==> config.mk <==
export PLATFORM = asap7
export DESIGN_NAME = phase_shift_monitor
export DESIGN_NICKNAME = d
export VERILOG_FILES = /design/src/rtl/pll_sim_pkg.sv /design/src/rtl/sync_edge_detect.sv /design/src/rtl/phase_shift_monitor.sv
export SDC_FILE = /design/constraint.sdc
export NUM_CORES = 1
export LEC_CHECK = 0
export BUFFER_PORTS_ARGS = -buffer_cell BUFx3_ASAP7_75t_R
export CORE_MARGIN = 2
export CORE_UTILIZATION = 56
export CORNER = TC
export CTS_CLUSTER_DIAMETER = 10
export DETAILED_ROUTE_END_ITERATION = 8
export GPL_ROUTABILITY_DRIVEN = 0
export PLACE_DENSITY = 0.79
export SLEW_MARGIN = 25
export SYNTH_ARGS = -nofsm -noshare
export SYNTH_HDL_FRONTEND = slang
export SYNTH_SLANG_ARGS = --single-unit
==> constraint.sdc <==
# times in ps, capacitances in fF
create_clock -name clk -period 911 [get_ports clk]
set_input_delay 182.2 -clock clk [delete_from_list [all_inputs] [get_ports clk]]
set_output_delay 182.2 -clock clk [all_outputs]
set_load 3 [all_outputs]
==> src/rtl/pll_sim_pkg.sv <==
// Shared types for the PLL simulation measurement blocks.
package pll_sim_pkg;

    localparam int CNT_WIDTH_DEF = 16;

    typedef enum logic [2:0] {
        IDLE,
        SETTLE,
        WAIT_REF,
        MEASURE,
        CHECK
    } state_t;

endpackage

==> src/rtl/sync_edge_detect.sv <==
// Multi-flop synchronizer with a rising-edge pulse on the synced level.
module sync_edge_detect
    import pll_sim_pkg::*;
#(
    parameter int STAGES = 2
) (
    input  logic clk,
    input  logic rst_n,
    input  logic din,
    output logic rise
);

    logic [STAGES-1:0] sync_q;
    logic              last_q;

    always_ff @(posedge clk or negedge rst_n) begin
        if (!rst_n) begin
            sync_q <= '0;
            last_q <= 1'b0;
        end else begin
            sync_q <= {sync_q[STAGES-2:0], din};
            last_q <= sync_q[STAGES-1];
        end
    end

    assign rise = sync_q[STAGES-1] & ~last_q;

endmodule

==> src/rtl/phase_shift_monitor.sv <==
// Oversampled ref/shifted clock monitor: period, delay and sticky delay-error flag.
module phase_shift_monitor
    import pll_sim_pkg::*;
#(
    parameter int CNT_WIDTH      = CNT_WIDTH_DEF,
    parameter int SYNC_STAGES    = 2,
    parameter int SETTLE_PERIODS = 4,
    parameter int TOL_TICKS      = 1
) (
    input  logic                 clk,
    input  logic                 rst_n,
    input  logic                 ref_in,
    input  logic                 shifted_in,
    input  logic                 locked,
    input  logic [CNT_WIDTH-1:0] desired_delay,
    output logic [CNT_WIDTH-1:0] period_ticks,
    output logic [CNT_WIDTH-1:0] delay_ticks,
    output logic                 meas_valid,
    output logic                 fail
);

    localparam int SW = $clog2(SETTLE_PERIODS + 1);
    localparam logic [SW-1:0]        SETTLE_LAST = SW'(SETTLE_PERIODS - 1);
    localparam logic [CNT_WIDTH-1:0] CNT_MAX     = '1;
    localparam logic [CNT_WIDTH-1:0] TOL         = CNT_WIDTH'(TOL_TICKS);

    logic ref_rise;
    logic sh_rise;

    state_t               state;
    logic [SW-1:0]        settle_cnt;
    logic [CNT_WIDTH-1:0] cnt;
    logic [CNT_WIDTH-1:0] delay_r;
    logic [CNT_WIDTH-1:0] period_r;
    logic                 got_delay;

    logic [CNT_WIDTH-1:0] diff;
    logic [CNT_WIDTH-1:0] alt;
    logic [CNT_WIDTH-1:0] err;
    logic                 mismatch;

    // Identical instances keep the two paths' latency matched.
    sync_edge_detect #(.STAGES(SYNC_STAGES)) u_ref_sync (
        .clk   (clk),
        .rst_n (rst_n),
        .din   (ref_in),
        .rise  (ref_rise)
    );

    sync_edge_detect #(.STAGES(SYNC_STAGES)) u_sh_sync (
        .clk   (clk),
        .rst_n (rst_n),
        .din   (shifted_in),
        .rise  (sh_rise)
    );

    // Delay error taken modulo the period, so near-period delays wrap to zero.
    always_comb begin
        diff     = '0;
        alt      = '0;
        err      = '0;
        mismatch = 1'b0;
        if (delay_r >= desired_delay) begin
            diff = delay_r - desired_delay;
        end else begin
            diff = desired_delay - delay_r;
        end
        alt      = period_r - diff;
        err      = (diff <= alt) ? diff : alt;
        mismatch = !got_delay || (err > TOL);
    end

    always_ff @(posedge clk or negedge rst_n) begin
        if (!rst_n) begin
            state        <= IDLE;
            settle_cnt   <= '0;
            cnt          <= '0;
            delay_r      <= '0;
            period_r     <= '0;
            got_delay    <= 1'b0;
            period_ticks <= '0;
            delay_ticks  <= '0;
            meas_valid   <= 1'b0;
            fail         <= 1'b0;
        end else begin
            meas_valid <= 1'b0;
            if (state != IDLE && !locked) begin
                state <= IDLE;
            end else begin
                unique case (state)
                    IDLE: begin
                        if (locked) begin
                            settle_cnt <= '0;
                            state      <= SETTLE;
                        end
                    end
                    SETTLE: begin
                        if (ref_rise) begin
                            if (settle_cnt == SETTLE_LAST) begin
                                state <= WAIT_REF;
                            end else begin
                                settle_cnt <= settle_cnt + 1'b1;
                            end
                        end
                    end
                    WAIT_REF: begin
                        if (ref_rise) begin
                            cnt       <= '0;
                            got_delay <= sh_rise;
                            if (sh_rise) begin
                                delay_r <= '0;
                            end
                            state <= MEASURE;
                        end
                    end
                    MEASURE: begin
                        if (cnt == CNT_MAX) begin
                            fail         <= 1'b1;
                            period_ticks <= CNT_MAX;
                            meas_valid   <= 1'b1;
                            state        <= WAIT_REF;
                        end else begin
                            cnt <= cnt + 1'b1;
                            if (ref_rise) begin
                                period_r <= cnt + 1'b1;
                                if (sh_rise && !got_delay) begin
                                    delay_r   <= '0;
                                    got_delay <= 1'b1;
                                end
                                state <= CHECK;
                            end else if (sh_rise && !got_delay) begin
                                delay_r   <= cnt + 1'b1;
                                got_delay <= 1'b1;
                            end
                        end
                    end
                    CHECK: begin
                        period_ticks <= period_r;
                        delay_ticks  <= delay_r;
                        meas_valid   <= 1'b1;
                        if (mismatch) begin
                            fail <= 1'b1;
                        end
                        state <= WAIT_REF;
                    end
                    default: state <= IDLE;
                endcase
            end
        end
    end

endmodule

Word level (Yosys, flattened, before mapping) --
Cells that the tools add are included. Widths: inputs -> output; s select.
Word-level totals: output and inout port bits 34, input port bits 21, logic and storage cells 103, flip-flop bits (word level) 95
Cells by class: bitwise operators 6, multiplexer cells 36, equality and inequality tests 20, reduce and logical (&&, ||, !) cells 19, order comparisons 3, $add $sub $neg 5
Operator list (number):
- $mux 16 | 11
- $pmux 16 s2 | 3
- $sub 16x16->16 | 3
- $mux 3 | 10
- $ne 2x2->1 const B | 9
- $add 16x1->16 const B | 1
- $eq 16x16->1 const B | 1
- $ge 16x16->1 | 1
- $gt 16x1->1 const B | 1
- $le 16x16->1 | 1
- $pmux 3 s5 | 1
- $reduce_and 5->1 | 3
- $ne 3x3->1 const B | 4
- $reduce_and 4->1 | 3
- $eq 3x2->1 const B | 3
- $mux 1 | 7
- $pmux 1 s2 | 3
- $pmux 3 s2 | 1
- $reduce_and 6->1 | 1
- $reduce_bool 2->1 | 3
- $ne 4x4->1 const B | 1
- $not 1->1 | 4
- $add 3x1->3 const B | 1
- $eq 3x1->1 const B | 1
- 9 further kinds | 12

Depth between registers and ports, before layout --
Gate-level depths: netlist (run 1).
word-level depth 9, mapped depth 25, mapped depth without buffers 23

Hierarchy --
From an unflattened synthesis (run 1), not the netlist that was laid out.
Unflattened totals: cell total of the unflattened synthesis 899, area, all modules 120.868 sq um
Modules (own cells, without submodules):
- phase_shift_monitor | cells each 885, times used 1, area an instance 117.952 sq um, sequential area each 33.738 sq um
- sync_edge_detect | cells each 7, times used 2, area an instance 1.458 sq um, sequential area each 1.137 sq um

Least setup slack after synthesis (run 1) --
Ideal clock, no wire load.
kind input to register, start point input desired_delay[1], end point register fail, library setup time 8.7 ps, arrival time 968.9 ps, path buffers 2, data required time 902.3 ps, stages on the path 25, slack -66.6 ps, cell sequence INVx1 > FAx1 > OA211x2 > OR5x2 > AO21x2 > AOI21x1 > OR3x1 > BUFx2 > BUFx2 > NOR2x1 > AO21x1 > INVx1 > FAx1 > AND5x1 > OR3x1 > AO21x1 > XNOR2x2 > AND2x2 > AND5x2 > AND5x2 > NAND2x1 > OA31x2 > OR4x1 > OA211x2 > OR3x1
On the way: longest elaborated chain between the ends 9, elaborated cells on any way between the ends 11, classes of those cells add/sub: 3; order compare: 3; eq/ne: 1; mux: 2; reduce/logical: 2
Ends and longest elaborated chain:
- start, declared | RTL line phase_shift_monitor.sv:15 | input logic [CNT_WIDTH-1:0] desired_delay,
- $sub 16x16->16, or another cell as far along | RTL line phase_shift_monitor.sv:66 | diff = desired_delay - delay_r;
- $mux 16 (*) | RTL line phase_shift_monitor.sv:63 | if (delay_r >= desired_delay) begin
- $sub 16x16->16 | RTL line phase_shift_monitor.sv:68 | alt = period_r - diff;
- $le 16x16->1 | RTL line phase_shift_monitor.sv:69 | err = (diff <= alt) ? diff : alt;
- $mux 16 (*) | RTL line phase_shift_monitor.sv:69
- $gt 16x1->1 (*) | RTL line phase_shift_monitor.sv:70 | mismatch = !got_delay || (err > TOL);
- $logic_or 1x1->1 (*) | RTL line phase_shift_monitor.sv:70
- $ne 2x2->1 (no line) (*)
- $reduce_and 4->1 (no line) (*)
- end signal, assigned | RTL line phase_shift_monitor.sv:84 | fail <= 1'b0;
- end signal, assigned | RTL line phase_shift_monitor.sv:118 | fail <= 1'b1;
- end signal, assigned | RTL line phase_shift_monitor.sv:142 | fail <= 1'b1;
- end, declared | RTL line phase_shift_monitor.sv:19 | output logic fail
Every way passes the cells marked *; elsewhere a longest branch is shown, timed or not. A chain may end at the register's enable or synchronous reset.

Worst setup path after layout (run 1) --
start point input desired_delay[0], end point register fail
Same word-level chain as after synthesis.

==> results by group, run 1 <==
Cells and area
  – # diodes: 0
  – Final net count: 1146
  – Finished Layout Cells: 1239
  – Share of cells above drive strength 1: 0.3629
  – Area delta synth->final: 8.117%

Clocking
  – Clk Latency, worst-skew pair: 69 ps
  – Post-CTS resize count: 0
  – Post-CTS setup buffer count: 0
  – # hold bufs at CTS: 0
  – CTS tree: built
  – H-tree Lvls: 3
  – Clock root buffer: BUFx4
  – Worst-path clk slew: 35 ps
  – Clock buffer count from CTS: 9
  – CTS Sinks: 95
  – Clock Path Buffers: 2

Setup path
  – CP cell instances: BUFx3 > NAND2x2 > FAx1 > OA211x2 > OR5x2 > AO21x2 > AOI21x1 > OR3x1 > NOR2x2 > AO21x1 > INVx1 > FAx1 > AND5x1 > OR3x1 > AO21x2 > AO21x1 > AOI211x1 > XOR2x1 > AND5x2 > NAND2x1 > OA31x2 > OR4x1 > OA211x2 > OR3x1
  – Crit path capture type: flip-flop
  – CP Launch Type: primary input
  – WS Path Type: in2reg
  – WP data required: 975 ps
  – FF-to-FF setup slack: 111 ps
  – RR Startpoint: delay_r[0]
  – Worst path slowest cell: OR5x2
  – Max FO, Critical Path: 5
  – Slowest stage delay, CP: 53 ps
  – Worst path most repeated cell: OR3x1
  – WP data arrival: 890 ps
  – R2r endpoint: fail
  – Worst Reg-to-Reg Cells: 23

Logic synthesis
  – Cell variety after synth: 53
  – Synth top area share: 0.2731
  – Mean Syn Cell Area: 0.1303 um^2
  – Yosys top cell by area: DFFASRHQNx1
  – Top cells by area, synth: DFFASRHQNx1, XNOR2x2, AO21x1, OA21x2, NAND2x1
  – Fraction of registers with async set/reset: 1.000
  – #FFs+latches synth: 95
  – Synth Cell Area: 131.8 um^2
  – Gate Count Post-Synth: 1012
  – Post-synthesis sequential area ratio: 0.2731
  – Predominant post-synthesis flop cell: DFFASRHQNx1
  – Synth warn: 1

Min path
  – Hold endpoint: u_ref_sync.sync_q[1]
  – Hold wc startpoint: u_ref_sync.sync_q[0]
  – HP Class: reg2reg
  – Hold path cells: 1

Routing
  – Detailed Routing Iterations Pass 1: 4
  – Vias per inst: 7.883
  – Routed wire length: 2.821 mm
  – DR WL/cell: 2.277 um
  – Iter 0 DRT Violations: 249
  – Vias: 9767
  – Top Layer Used: M5
  – # DRC: 0
  – Routed wl M3: 1.450 mm
  – M4 WL: 259 um
  – M2 wire length: 1.008 mm
  – Final ANT Viol Nets: 0

Timing
  – Headroom to the max-slew limit: 0.4194
  – Hold Violations, Final: 0
  – Worst setup margin: 84.20 ps
  – Slew @ Worst Pin: 185.8 ps
  – Final setup violation count: 0
  – Fin crit share: 0.9076
  – Final Critical Period: 826.8 ps
  – RSZ-0062 raised after global routing: no
  – Clock Skew: 6.009 ps
  – Slew Viols, Final: 0
  – Max Fclk: 1209 MHz
  – Setup_tns: 0 ps

Floorplan
  – Initial core utilization: 0.5706
  – Ports: 55
  – Core Area: 231.1 um^2
  – Row count: 56
  – Die height: 19.34 um
  – Die Span X: 19.34 um
  – DIE AREA: 374.2 um^2

Job
  – Max-cap viol count: 0

Place
  – DP Wirelength: 2.244 mm
  – Post-place setup slack: 15.32 ps
  – # port buffers: 54
  – Placed Cells: 1223

Power
  – Static leakage: 120.1 nW
  – Power Total: 0.3092 mW
  – PD cells: 2169 mW/mm^2
  – Worst vdd ir: 1.139 mV

Global route
  – Pin count of the biggest net entering global routing: 49
  – Vias in the first global route: 8697
  – Total GRT Usage: 0.09057
  – Global-route wire length before repair: 4.439 mm
  – Total gr overflow: 0

Outcome
  – Status: complete, no violations
-- cell type report --
cell class              instances  area (um^2)
clock buffers                   9       0.9185
fillers                      1235        88.52
clock inverters                 7        1.196
flip-flops and latches         95        36.01
well taps                     112        3.266
repair buffers                 73        6.503
inverters                      95        4.170
multi-input cells             753        86.33
tie cells                      95        4.155
-- sequential cells by signal, summed over array words and instances (netlist names) --
register           flops
u_ref_sync.last_q      1
u_sh_sync.last_q       1
meas_valid             1
u_ref_sync.sync_q      2
fail                   1
u_sh_sync.sync_q       2
state                  3
delay_r               16
delay_ticks           16
period_ticks          16
period_r              16
cnt                   16
settle_cnt             3
got_delay              1
-- report_power, final --
part	switching (mW)	internal, mW	leakage [nW]	total [mW]
clock network	0.0498	0.0234	2.06	0.0732
logic	0.0580	0.0619	102	0.120
registers	0.0152	0.101	16.1	0.116
total	0.123	0.186	120	0.309
-- routing by layer --
layer	vias up	track usage
M1	3684	-
M2	5377	0.2067
M3	624	0.1910
M4	82	0.01819
M5	0	0.02259
M6	0	0
M7	-	0
-- how the worst max path moves through the flow --
| stage | start | endpoint | slack [ps] | cells past startpoint |
|---|---|---|---|---|
| 4_1_cts | desired_delay[0] | fail | 90 | 24 |
| 6_report | desired_delay[0] | fail | 84 | 24 |
| 2_1_floorplan | desired_delay[0] | fail | 3 | 25 |
| 3_3_place_gp | desired_delay[0] | fail | 23 | 24 |
| 5_1_grt | desired_delay[0] | fail | 66 | 24 |
| 3_5_place_dp | desired_delay[0] | fail | 15 | 24 |
-- synthesized netlist by cell type (4+ instances only) --
cell type / number
OR3x1: 37
MAJx2: 16
OR4x1: 25
AO221x1: 6
AO211x2: 4
BUFx6f: 5
AO32x1: 14
NAND3x1: 11
XNOR2x2: 60
BUFx3: 6
INVx1: 95
AND3x1: 41
OR2x2: 40
NOR2x1: 24
XNOR2x1: 4
BUFx2: 55
AND2x2: 58
OA21x2: 56
AND4x1: 21
AO31x2: 6
NAND2x1: 65
OAI21x1: 28
OA31x2: 10
AOI211x1: 4
AOI21x1: 19
AOI22x1: 18
XOR2x2: 24
OA211x2: 21
DFFASRHQNx1: 95
AO21x1: 85
OR5x1: 16
-- critical path, delay by kind of cell --
| family | cells | cell delay [ps] |
|---|---|---|
| and+or+nand+nor | 10 | 300 |
| AOI/OAI and AO/OA | 9 | 279 |
| adders and majority gates | 2 | 54 |
| buffers and inverters | 2 | 36 |
| xor gates and xnor gates | 1 | 36 |
-- per-stage QoR --
stage               utilization  area (um^2)  hold slack, ps
floorplan                     -        136.4           46.63
global placement         0.6065        140.1           47.42
detailed placement       0.6078        140.4           48.01
CTS                      0.6169        142.5           46.53
global route             0.6169        142.5           48.77
finish                   0.6169        142.5           45.60
-- cells by family (layout without fill, tap and decap cells) --
group                    after synthesis  count (layout)  share of synthesized area
AO/OA/AOI/OAI                        291             291                     0.2627
buffers and inverters                163             184                    0.07321
other                                  1              95                  0.0003317
adder cells (fa/ha/maj)               19              19                    0.02057
XOR/XNOR                              90              90                     0.1101
flip-flops                            95              95                     0.2731
AND/OR/NAND/NOR                      353             353                     0.2599
-- cell usage in the layout, fill, tap and decap left out, types with 23 or more instances in the layout --
cell         netlist  layout
XNOR2x2           60      60
AND2x2            58      57
INVx1             95      94
OR2x2             40      40
BUFx3              6      71
XOR2x2            24      24
OA21x2            56      56
NOR2x1            24      23
OAI21x1           28      28
NAND2x1           65      64
OR4x1             25      25
DFFASRHQNx1       95      95
OR3x1             37      37
TIEHIx1            1      95
AO21x1            85      84
AND3x1            41      41
(Power assumes the default switching activity.)
==> run 2: changes to the inputs <==
- CELL_PAD_IN_SITES_DETAIL_PLACEMENT: default -> 0
- CELL_PAD_IN_SITES_GLOBAL_PLACEMENT: default -> 1
- CORE_UTILIZATION: 56 -> 45
- PLACE_DENSITY: 0.79 -> default
- PLACE_DENSITY_LB_ADDON: default -> 0.1
==> run 2 against run 1 <==
  * Design area increased by 0.15%
  * Total power increased by 0.49%
  * Clock power increased by 2%
  * Critical path depth unchanged
  * Highest routed layer unchanged
  * Register-to-register slack got worse by 2 ps
  * First-iteration DRC count decreased by 0.80%
  * Utilization decreased by 12 points
  * Sequential cell count unchanged
  * Via count decreased by 0.48%
  * Final cell count increased by 1.0%
  * Combinational power about the same
  * Sequential share of layout area about the same
==> results by group, run 2 (synthesis results as in run 1) <==
Timing
  – Min Hold Slack: 45.97 ps (was 45.60 ps)
  – Slew @ Worst Pin: 195.6 ps (was 185.8 ps)
  – Headroom to the max-slew limit: 0.3889 (was 0.4194)
  – Clock Skew: 5.471 ps (was 6.009 ps)
  – Fin crit share: 0.9111 (was 0.9076)
  – Hold Violations, Final: 0 (unchanged)
  – Max Fclk: 1205 MHz (was 1209 MHz)
  – Slew Viols, Final: 0 (unchanged)
  – Final setup violation count: 0 (unchanged)
  – Final Critical Period: 830.0 ps (was 826.8 ps)
  – RSZ-0062 raised after global routing: no (unchanged)
  – Setup_tns: 0 ps (unchanged)

Cells and area
  – Register area: 36.01 um^2 (unchanged)
  – Fill cells: 1593 (was 1235)
  – Area delta synth->final: 8.282% (was 8.117%)
  – # diodes: 0 (unchanged)
  – Design area: 142.8 um^2 (was 142.5 um^2)
  – Final core utilization: 0.4998 (was 0.6169)
  – Area of the multi-input gates: 86.33 um^2 (unchanged)
  – Final net count: 1147 (was 1146)
  – Share of cells above drive strength 1: 0.3635 (was 0.3629)
  – Most frequent cells in the layout: DFFASRHQNx1, TIEHIx1, INVx1, AO21x1, BUFx3 (unchanged)

Power
  – Static leakage: 120.2 nW (was 120.1 nW)
  – Worst vdd ir: 0.9587 mV (was 1.139 mV)
  – Combinational power share: 0.386 (was 0.388)
  – Switching share of power: 0.3897 (was 0.3977)
  – Net switching power: 0.1211 mW (was 0.1230 mW)
  – PD cells: 2176 mW/mm^2 (was 2169 mW/mm^2)
  – Clock Power Share: 0.240 (was 0.237)
  – Part of the power in registers: 0.374 (was 0.375)
  – Cell Int Power: 0.1895 mW (was 0.1861 mW)
  – Power Total: 0.3107 mW (was 0.3092 mW)

Outcome
  – Status: complete, no violations (unchanged)

Floorplan
  – Row count: 62 (was 56)
  – Die height: 21.12 um (was 19.34 um)
  – Core Area: 285.7 um^2 (was 231.1 um^2)
  – DIE AREA: 445.9 um^2 (was 374.2 um^2)
  – Initial core utilization: 0.4616 (was 0.5706)
  – Die Span X: 21.12 um (was 19.34 um)
  – Ports: 55 (unchanged)

Place
  – DP Wirelength: 2.394 mm (was 2.244 mm)
  – # port buffers: 54 (unchanged)
  – DP Area: 140.8 um^2 (was 140.4 um^2)

Clocking
  – CTS tree: built (unchanged)
  – Post-CTS resize count: 0 (unchanged)
  – Worst-path clk slew: 32 ps (was 35 ps)
  – H-tree Lvls: 3 (unchanged)
  – # hold bufs at CTS: 0 (unchanged)
  – Clk Latency, worst-skew pair: 69 ps (about the same)
  – Clock Path Buffers: 2 (unchanged)
  – Clock buffer count from CTS: 9 (unchanged)
  – Post-CTS setup buffer count: 0 (unchanged)
  – Clock root buffer: BUFx4 (unchanged)
  – CTS Sinks: 95 (unchanged)

Routing
  – # DRC: 0 (unchanged)
  – Detailed Routing Iterations Pass 1: 4 (unchanged)
  – M4 WL: 144 um (was 259 um)
  – Routed wl M3: 1.571 mm (was 1.450 mm)
  – Final ANT Viol Nets: 0 (unchanged)
  – M2 wire length: 1.275 mm (was 1.008 mm)
  – DR WL/cell: 2.455 um (was 2.277 um)
  – Routed wire length: 3.074 mm (was 2.821 mm)
  – Vias per inst: 7.764 (was 7.883)
  – Top Layer Used: M5 (unchanged)
  – Vias: 9720 (was 9767)
  – Iter 0 DRT Violations: 247 (was 249)

Job
  – Max-cap viol count: 0 (unchanged)

Setup path
  – WS Path Type: in2reg (unchanged)
  – CP Launch Type: primary input (unchanged)
  – Slowest stage delay, CP: 53 ps (about the same)
  – Max FO, Critical Path: 5 (unchanged)
  – Worst path most repeated cell: OR3x1 (unchanged)
  – CP cell instances: BUFx3 > NAND2x2 > FAx1 > OA211x2 > OR5x2 > AO21x2 > AOI21x1 > OR3x1 > NOR2x2 > AO21x1 > INVx1 > FAx1 > AND5x1 > OR3x1 > AO21x2 > AO21x1 > AOI211x1 > XOR2x1 > AND5x2 > NAND2x1 > OA31x2 > OR4x1 > OA211x2 > OR3x1 (unchanged)
  – Buffers and inverters on the worst path: 2 (unchanged)
  – Crit path capture type: flip-flop (unchanged)
  – Worst path slowest cell: OR5x2 (unchanged)
  – WP data arrival: 894 ps (was 890 ps)
  – Delay-heaviest family, CP: simple AND/OR/NAND/NOR gates (unchanged)
  – WP data required: 975 ps (about the same)

Global route
  – Total gr overflow: 0 (unchanged)
  – Vias in the first global route: 8649 (was 8697)
  – Pin count of the biggest net entering global routing: 60 (was 49)
  – Global-route wire length before repair: 4.775 mm (was 4.439 mm)
  – Total GRT Usage: 0.08185 (was 0.09057)

Min path
  – HP Class: reg2reg (unchanged)
## run 2: changes by cell type in the layout (fill, tap and decap cells not counted), sizes merged
| cell | change |
|---|---|
| BUF | +2 |
| CKINVDC | -1 |
## run 2: area by class of cell
| type | instances | share of cell area |
|---|---|---|
| Inverter | 95 | 0.02921 |
| Clock inverter | 6 | 0.005821 |
| Clock buffer | 10 | 0.007864 |
| Multi-Input combinational cell | 753 | 0.6047 |
| Sequential cell | 95 | 0.2522 |
| Timing Repair Buffer | 74 | 0.04575 |
| Tap cell | 124 | 0.02533 |
| Tie cell | 95 | 0.02911 |
## run 2: path summary, 6_finish.rpt
| kind | startpoint | endpoint | slack [ps] | cells after the start |
|---|---|---|---|---|
| worst max register to register | delay_r[0] | fail | 109 | 23 |
| worst max-delay path | desired_delay[0] | fail | 81 | 24 |
| worst min-delay path | u_ref_sync.sync_q[0] | u_ref_sync.sync_q[1] | 46 | 1 |
| worst min register to register | u_ref_sync.sync_q[0] | u_ref_sync.sync_q[1] | 46 | 1 |
| max in group asynchronous | rst_n | delay_ticks[3] | 646 | 2 |
| min in group asynchronous | rst_n | period_ticks[9] | 119 | 1 |
## run 2: power groups by stage
stage / clock [mW] / sequential [mW] / combinational (mW)
5_1_grt: 0.0806 / 0.117 / 0.126
6_report: 0.0747 / 0.116 / 0.120
2_1_floorplan: 0 / 0.114 / 0.108
3_5_place_dp: 0 / 0.119 / 0.120
4_1_cts: 0.0768 / 0.116 / 0.120
3_3_place_gp: 0 / 0.119 / 0.119
## run 2: per-layer routing
metal | GRT usage | vias to the layer above
M7 | 0 | -
M6 | 0 | 0
M5 | 0.01894 | 0
M4 | 0.01251 | 74
M3 | 0.1694 | 394
M2 | 0.1944 | 5568
M1 | - | 3684
## run 2: through the flow
| step | std cells | setup WS [ps] |
|---|---|---|
| after floorplan | 1106 | 3.034 |
| after global placement | 1236 | 16.45 |
| after detailed placement | 1236 | 9.586 |
| after CTS | 1252 | 85.38 |
| after global routing | 1252 | 67.03 |
| final | 1252 | 80.98 |
==> run 3: changes to the inputs <==
- RECOVER_POWER: default -> 100
==> run 3 against run 2 <==
  * Die area unchanged
  * Via count down 0.32%
  * Worst hold slack about the same
  * Utilization down 0.27 points
  * Final cell count unchanged
  * Largest cell class unchanged
==> results by group, run 3 (synthesis results as in run 1) <==
Clocking
  – CTS tree: built (unchanged)
  – Clock Path Buffers: 2 (unchanged)
  – Clock buffer count from CTS: 9 (unchanged)
  – CTS Sinks: 95 (unchanged)
  – # hold bufs at CTS: 0 (unchanged)
  – Post-CTS resize count: 0 (unchanged)
  – Clock root buffer: BUFx4 (unchanged)
  – Worst-path clk slew: 32 ps (about the same)
  – H-tree Lvls: 3 (unchanged)
  – Post-CTS setup buffer count: 0 (unchanged)
  – Clk Latency, worst-skew pair: 69 ps (about the same)

Timing
  – Slew Viols, Final: 0 (unchanged)
  – Min Hold Slack: 45.97 ps (about the same)
  – Final setup violation count: 0 (unchanged)
  – Hold Violations, Final: 0 (unchanged)
  – Slew @ Worst Pin: 272.7 ps (was 195.6 ps)
  – Clock Skew: 5.494 ps (was 5.471 ps)
  – Final Critical Period: 836.1 ps (was 830.0 ps)
  – Headroom to the max-slew limit: 0.1479 (was 0.3889)
  – Max Fclk: 1196 MHz (was 1205 MHz)
  – Setup_tns: 0 ps (unchanged)
  – RSZ-0062 raised after global routing: no (unchanged)
  – Fin crit share: 0.9178 (was 0.9111)

Global route
  – Vias in the first global route: 8649 (unchanged)
  – Total gr overflow: 0 (unchanged)
  – Total GRT Usage: 0.08185 (unchanged)
  – Pin count of the biggest net entering global routing: 60 (unchanged)
  – Global-route wire length before repair: 4.775 mm (unchanged)

Place
  – # port buffers: 54 (unchanged)
  – Placed Cells: 1236 (unchanged)
  – DP Wirelength: 2.394 mm (unchanged)

Setup path
  – Slowest stage delay, CP: 54 ps (was 53 ps)
  – Crit path capture type: flip-flop (unchanged)
  – CP Launch Type: primary input (unchanged)
  – Worst path slowest cell: AND5x1 (was OR5x2)
  – Buffers and inverters on the worst path: 2 (unchanged)
  – CP cell instances: BUFx3 > NAND2x2 > FAx1 > OA211x2 > OR5x2 > AO21x2 > AOI21x1 > OR3x1 > NOR2x2 > AO21x1 > INVx1 > FAx1 > AND5x1 > OR3x1 > AO21x2 > AO21x1 > AOI211x1 > XOR2x1 > AND5x1 > NAND2x1 > OA31x2 > OR4x1 > OA211x2 > OR3x1 (was BUFx3 > NAND2x2 > FAx1 > OA211x2 > OR5x2 > AO21x2 > AOI21x1 > OR3x1 > NOR2x2 > AO21x1 > INVx1 > FAx1 > AND5x1 > OR3x1 > AO21x2 > AO21x1 > AOI211x1 > XOR2x1 > AND5x2 > NAND2x1 > OA31x2 > OR4x1 > OA211x2 > OR3x1)
  – Worst path most repeated cell: OR3x1 (unchanged)
  – WS Path Type: in2reg (unchanged)
  – Delay-heaviest family, CP: simple AND/OR/NAND/NOR gates (unchanged)
  – Max FO, Critical Path: 5 (unchanged)
  – WP data arrival: 900 ps (was 894 ps)
  – WP data required: 975 ps (about the same)

Routing
  – Routed wire length: 3.069 mm (was 3.074 mm)
  – Final ANT Viol Nets: 0 (unchanged)
  – Detailed Routing Iterations Pass 1: 4 (unchanged)
  – DR WL/cell: 2.451 um (was 2.455 um)
  – Vias per inst: 7.739 (was 7.764)
  – # DRC: 0 (unchanged)
  – Iter 0 DRT Violations: 274 (was 247)
  – Vias: 9689 (was 9720)

Power
  – Power Total: 0.3103 mW (was 0.3107 mW)
  – Worst vdd ir: 0.9584 mV (was 0.9587 mV)
  – PD cells: 2185 mW/mm^2 (was 2176 mW/mm^2)
  – Static leakage: 117.4 nW (was 120.2 nW)

Cells and area
  – Register area: 36.01 um^2 (unchanged)
  – Final net count: 1147 (unchanged)
  – Area of the multi-input gates: 86.15 um^2 (was 86.33 um^2)
  – Most frequent cells in the layout: DFFASRHQNx1, TIEHIx1, INVx1, AO21x1, NAND2x1 (was DFFASRHQNx1, TIEHIx1, INVx1, AO21x1, BUFx3)
  – # diodes: 0 (unchanged)
  – Area delta synth->final: 7.697% (was 8.282%)
  – Share of cells above drive strength 1: 0.3626 (was 0.3635)
  – Fill cells: 1612 (was 1593)
  – Finished Layout Cells: 1252 (unchanged)

Job
  – Max-cap viol count: 0 (unchanged)

Floorplan
  – Die Span X: 21.12 um (unchanged)
  – Initial core utilization: 0.4616 (unchanged)
  – DIE AREA: 445.9 um^2 (unchanged)
  – Core Area: 285.7 um^2 (unchanged)
  – Die height: 21.12 um (unchanged)
  – Row count: 62 (unchanged)
  – Ports: 55 (unchanged)

Outcome
  – Status: complete, no violations (unchanged)

Min path
  – HP Class: reg2reg (unchanged)
[run 3: final cells by class]
| class | count | area share |
|---|---|---|
| multi-input cells | 753 | 0.6067 |
| flip-flops and latches | 95 | 0.2536 |
| repair buffers | 74 | 0.04179 |
| inverters | 95 | 0.02937 |
| tie cells | 95 | 0.02926 |
| well taps | 124 | 0.02546 |
| clock buffers | 10 | 0.007906 |
| clock inverters | 6 | 0.005853 |
[run 3: metrics by stage]
step / cell area [um^2] / utilization / setup WS (ps)
after detailed placement: 140.8 / 0.4930 / 9.586
after CTS: 142.8 / 0.4998 / 85.38
after global placement: 140.8 / 0.4930 / 16.45
after floorplan: 136.4 / - / 3.034
after global routing: 142.0 / 0.4971 / 59.96
final: 142.0 / 0.4971 / 74.89
[run 3: worst paths after layout]
check,depth (start not counted),endpoint,from,slack (ps)
worst max register to register,23,fail,delay_r[0],104
worst max-delay path,24,fail,desired_delay[0],75
worst min register to register,1,u_ref_sync.sync_q[1],u_ref_sync.sync_q[0],46
max in group asynchronous,2,delay_ticks[3],rst_n,581
worst min-delay path,1,u_ref_sync.sync_q[1],u_ref_sync.sync_q[0],46
min in group asynchronous,1,period_ticks[8],rst_n,137
[run 3: report_power, final]
part | internal [mW] | switching, mW | leakage, nW
Combinational | 0.0615 | 0.0577 | 99.2
Sequential | 0.101 | 0.0151 | 16.1
Clock | 0.0267 | 0.0481 | 2.15
Total | 0.189 | 0.121 | 117
[run 3: worst register-to-register path, stage delays in order, from the launching register on]
cell and delay [ps]:
DFFASRHQNx1 92, NAND2x2 29, FAx1 30, OA211x2 50
OR5x2 53, AO21x2 34, AOI21x1 16, OR3x1 31
NOR2x2 13, AO21x1 33, INVx1 17, FAx1 24
AND5x1 32, OR3x1 33, AO21x2 35, AO21x1 27
AOI211x1 20, XOR2x1 34, AND5x1 54, NAND2x1 17
OA31x2 32, OR4x1 32, OA211x2 37, OR3x1 30
[run 3: metal layers]
| metal | track usage | up-vias | share of wire | wire length (um) |
|---|---|---|---|---|
| M4 | 0.01251 | 76 | 0.049 | 149 |
| M1 | - | 3685 | - | - |
| M3 | 0.1694 | 375 | 0.51 | 1561 |
| M6 | 0 | 0 | 0 | 0 |
| M5 | 0.01894 | 0 | 0.028 | 85 |
| M2 | 0.1944 | 5553 | 0.41 | 1273 |
| M7 | 0 | - | 0 | 0 |
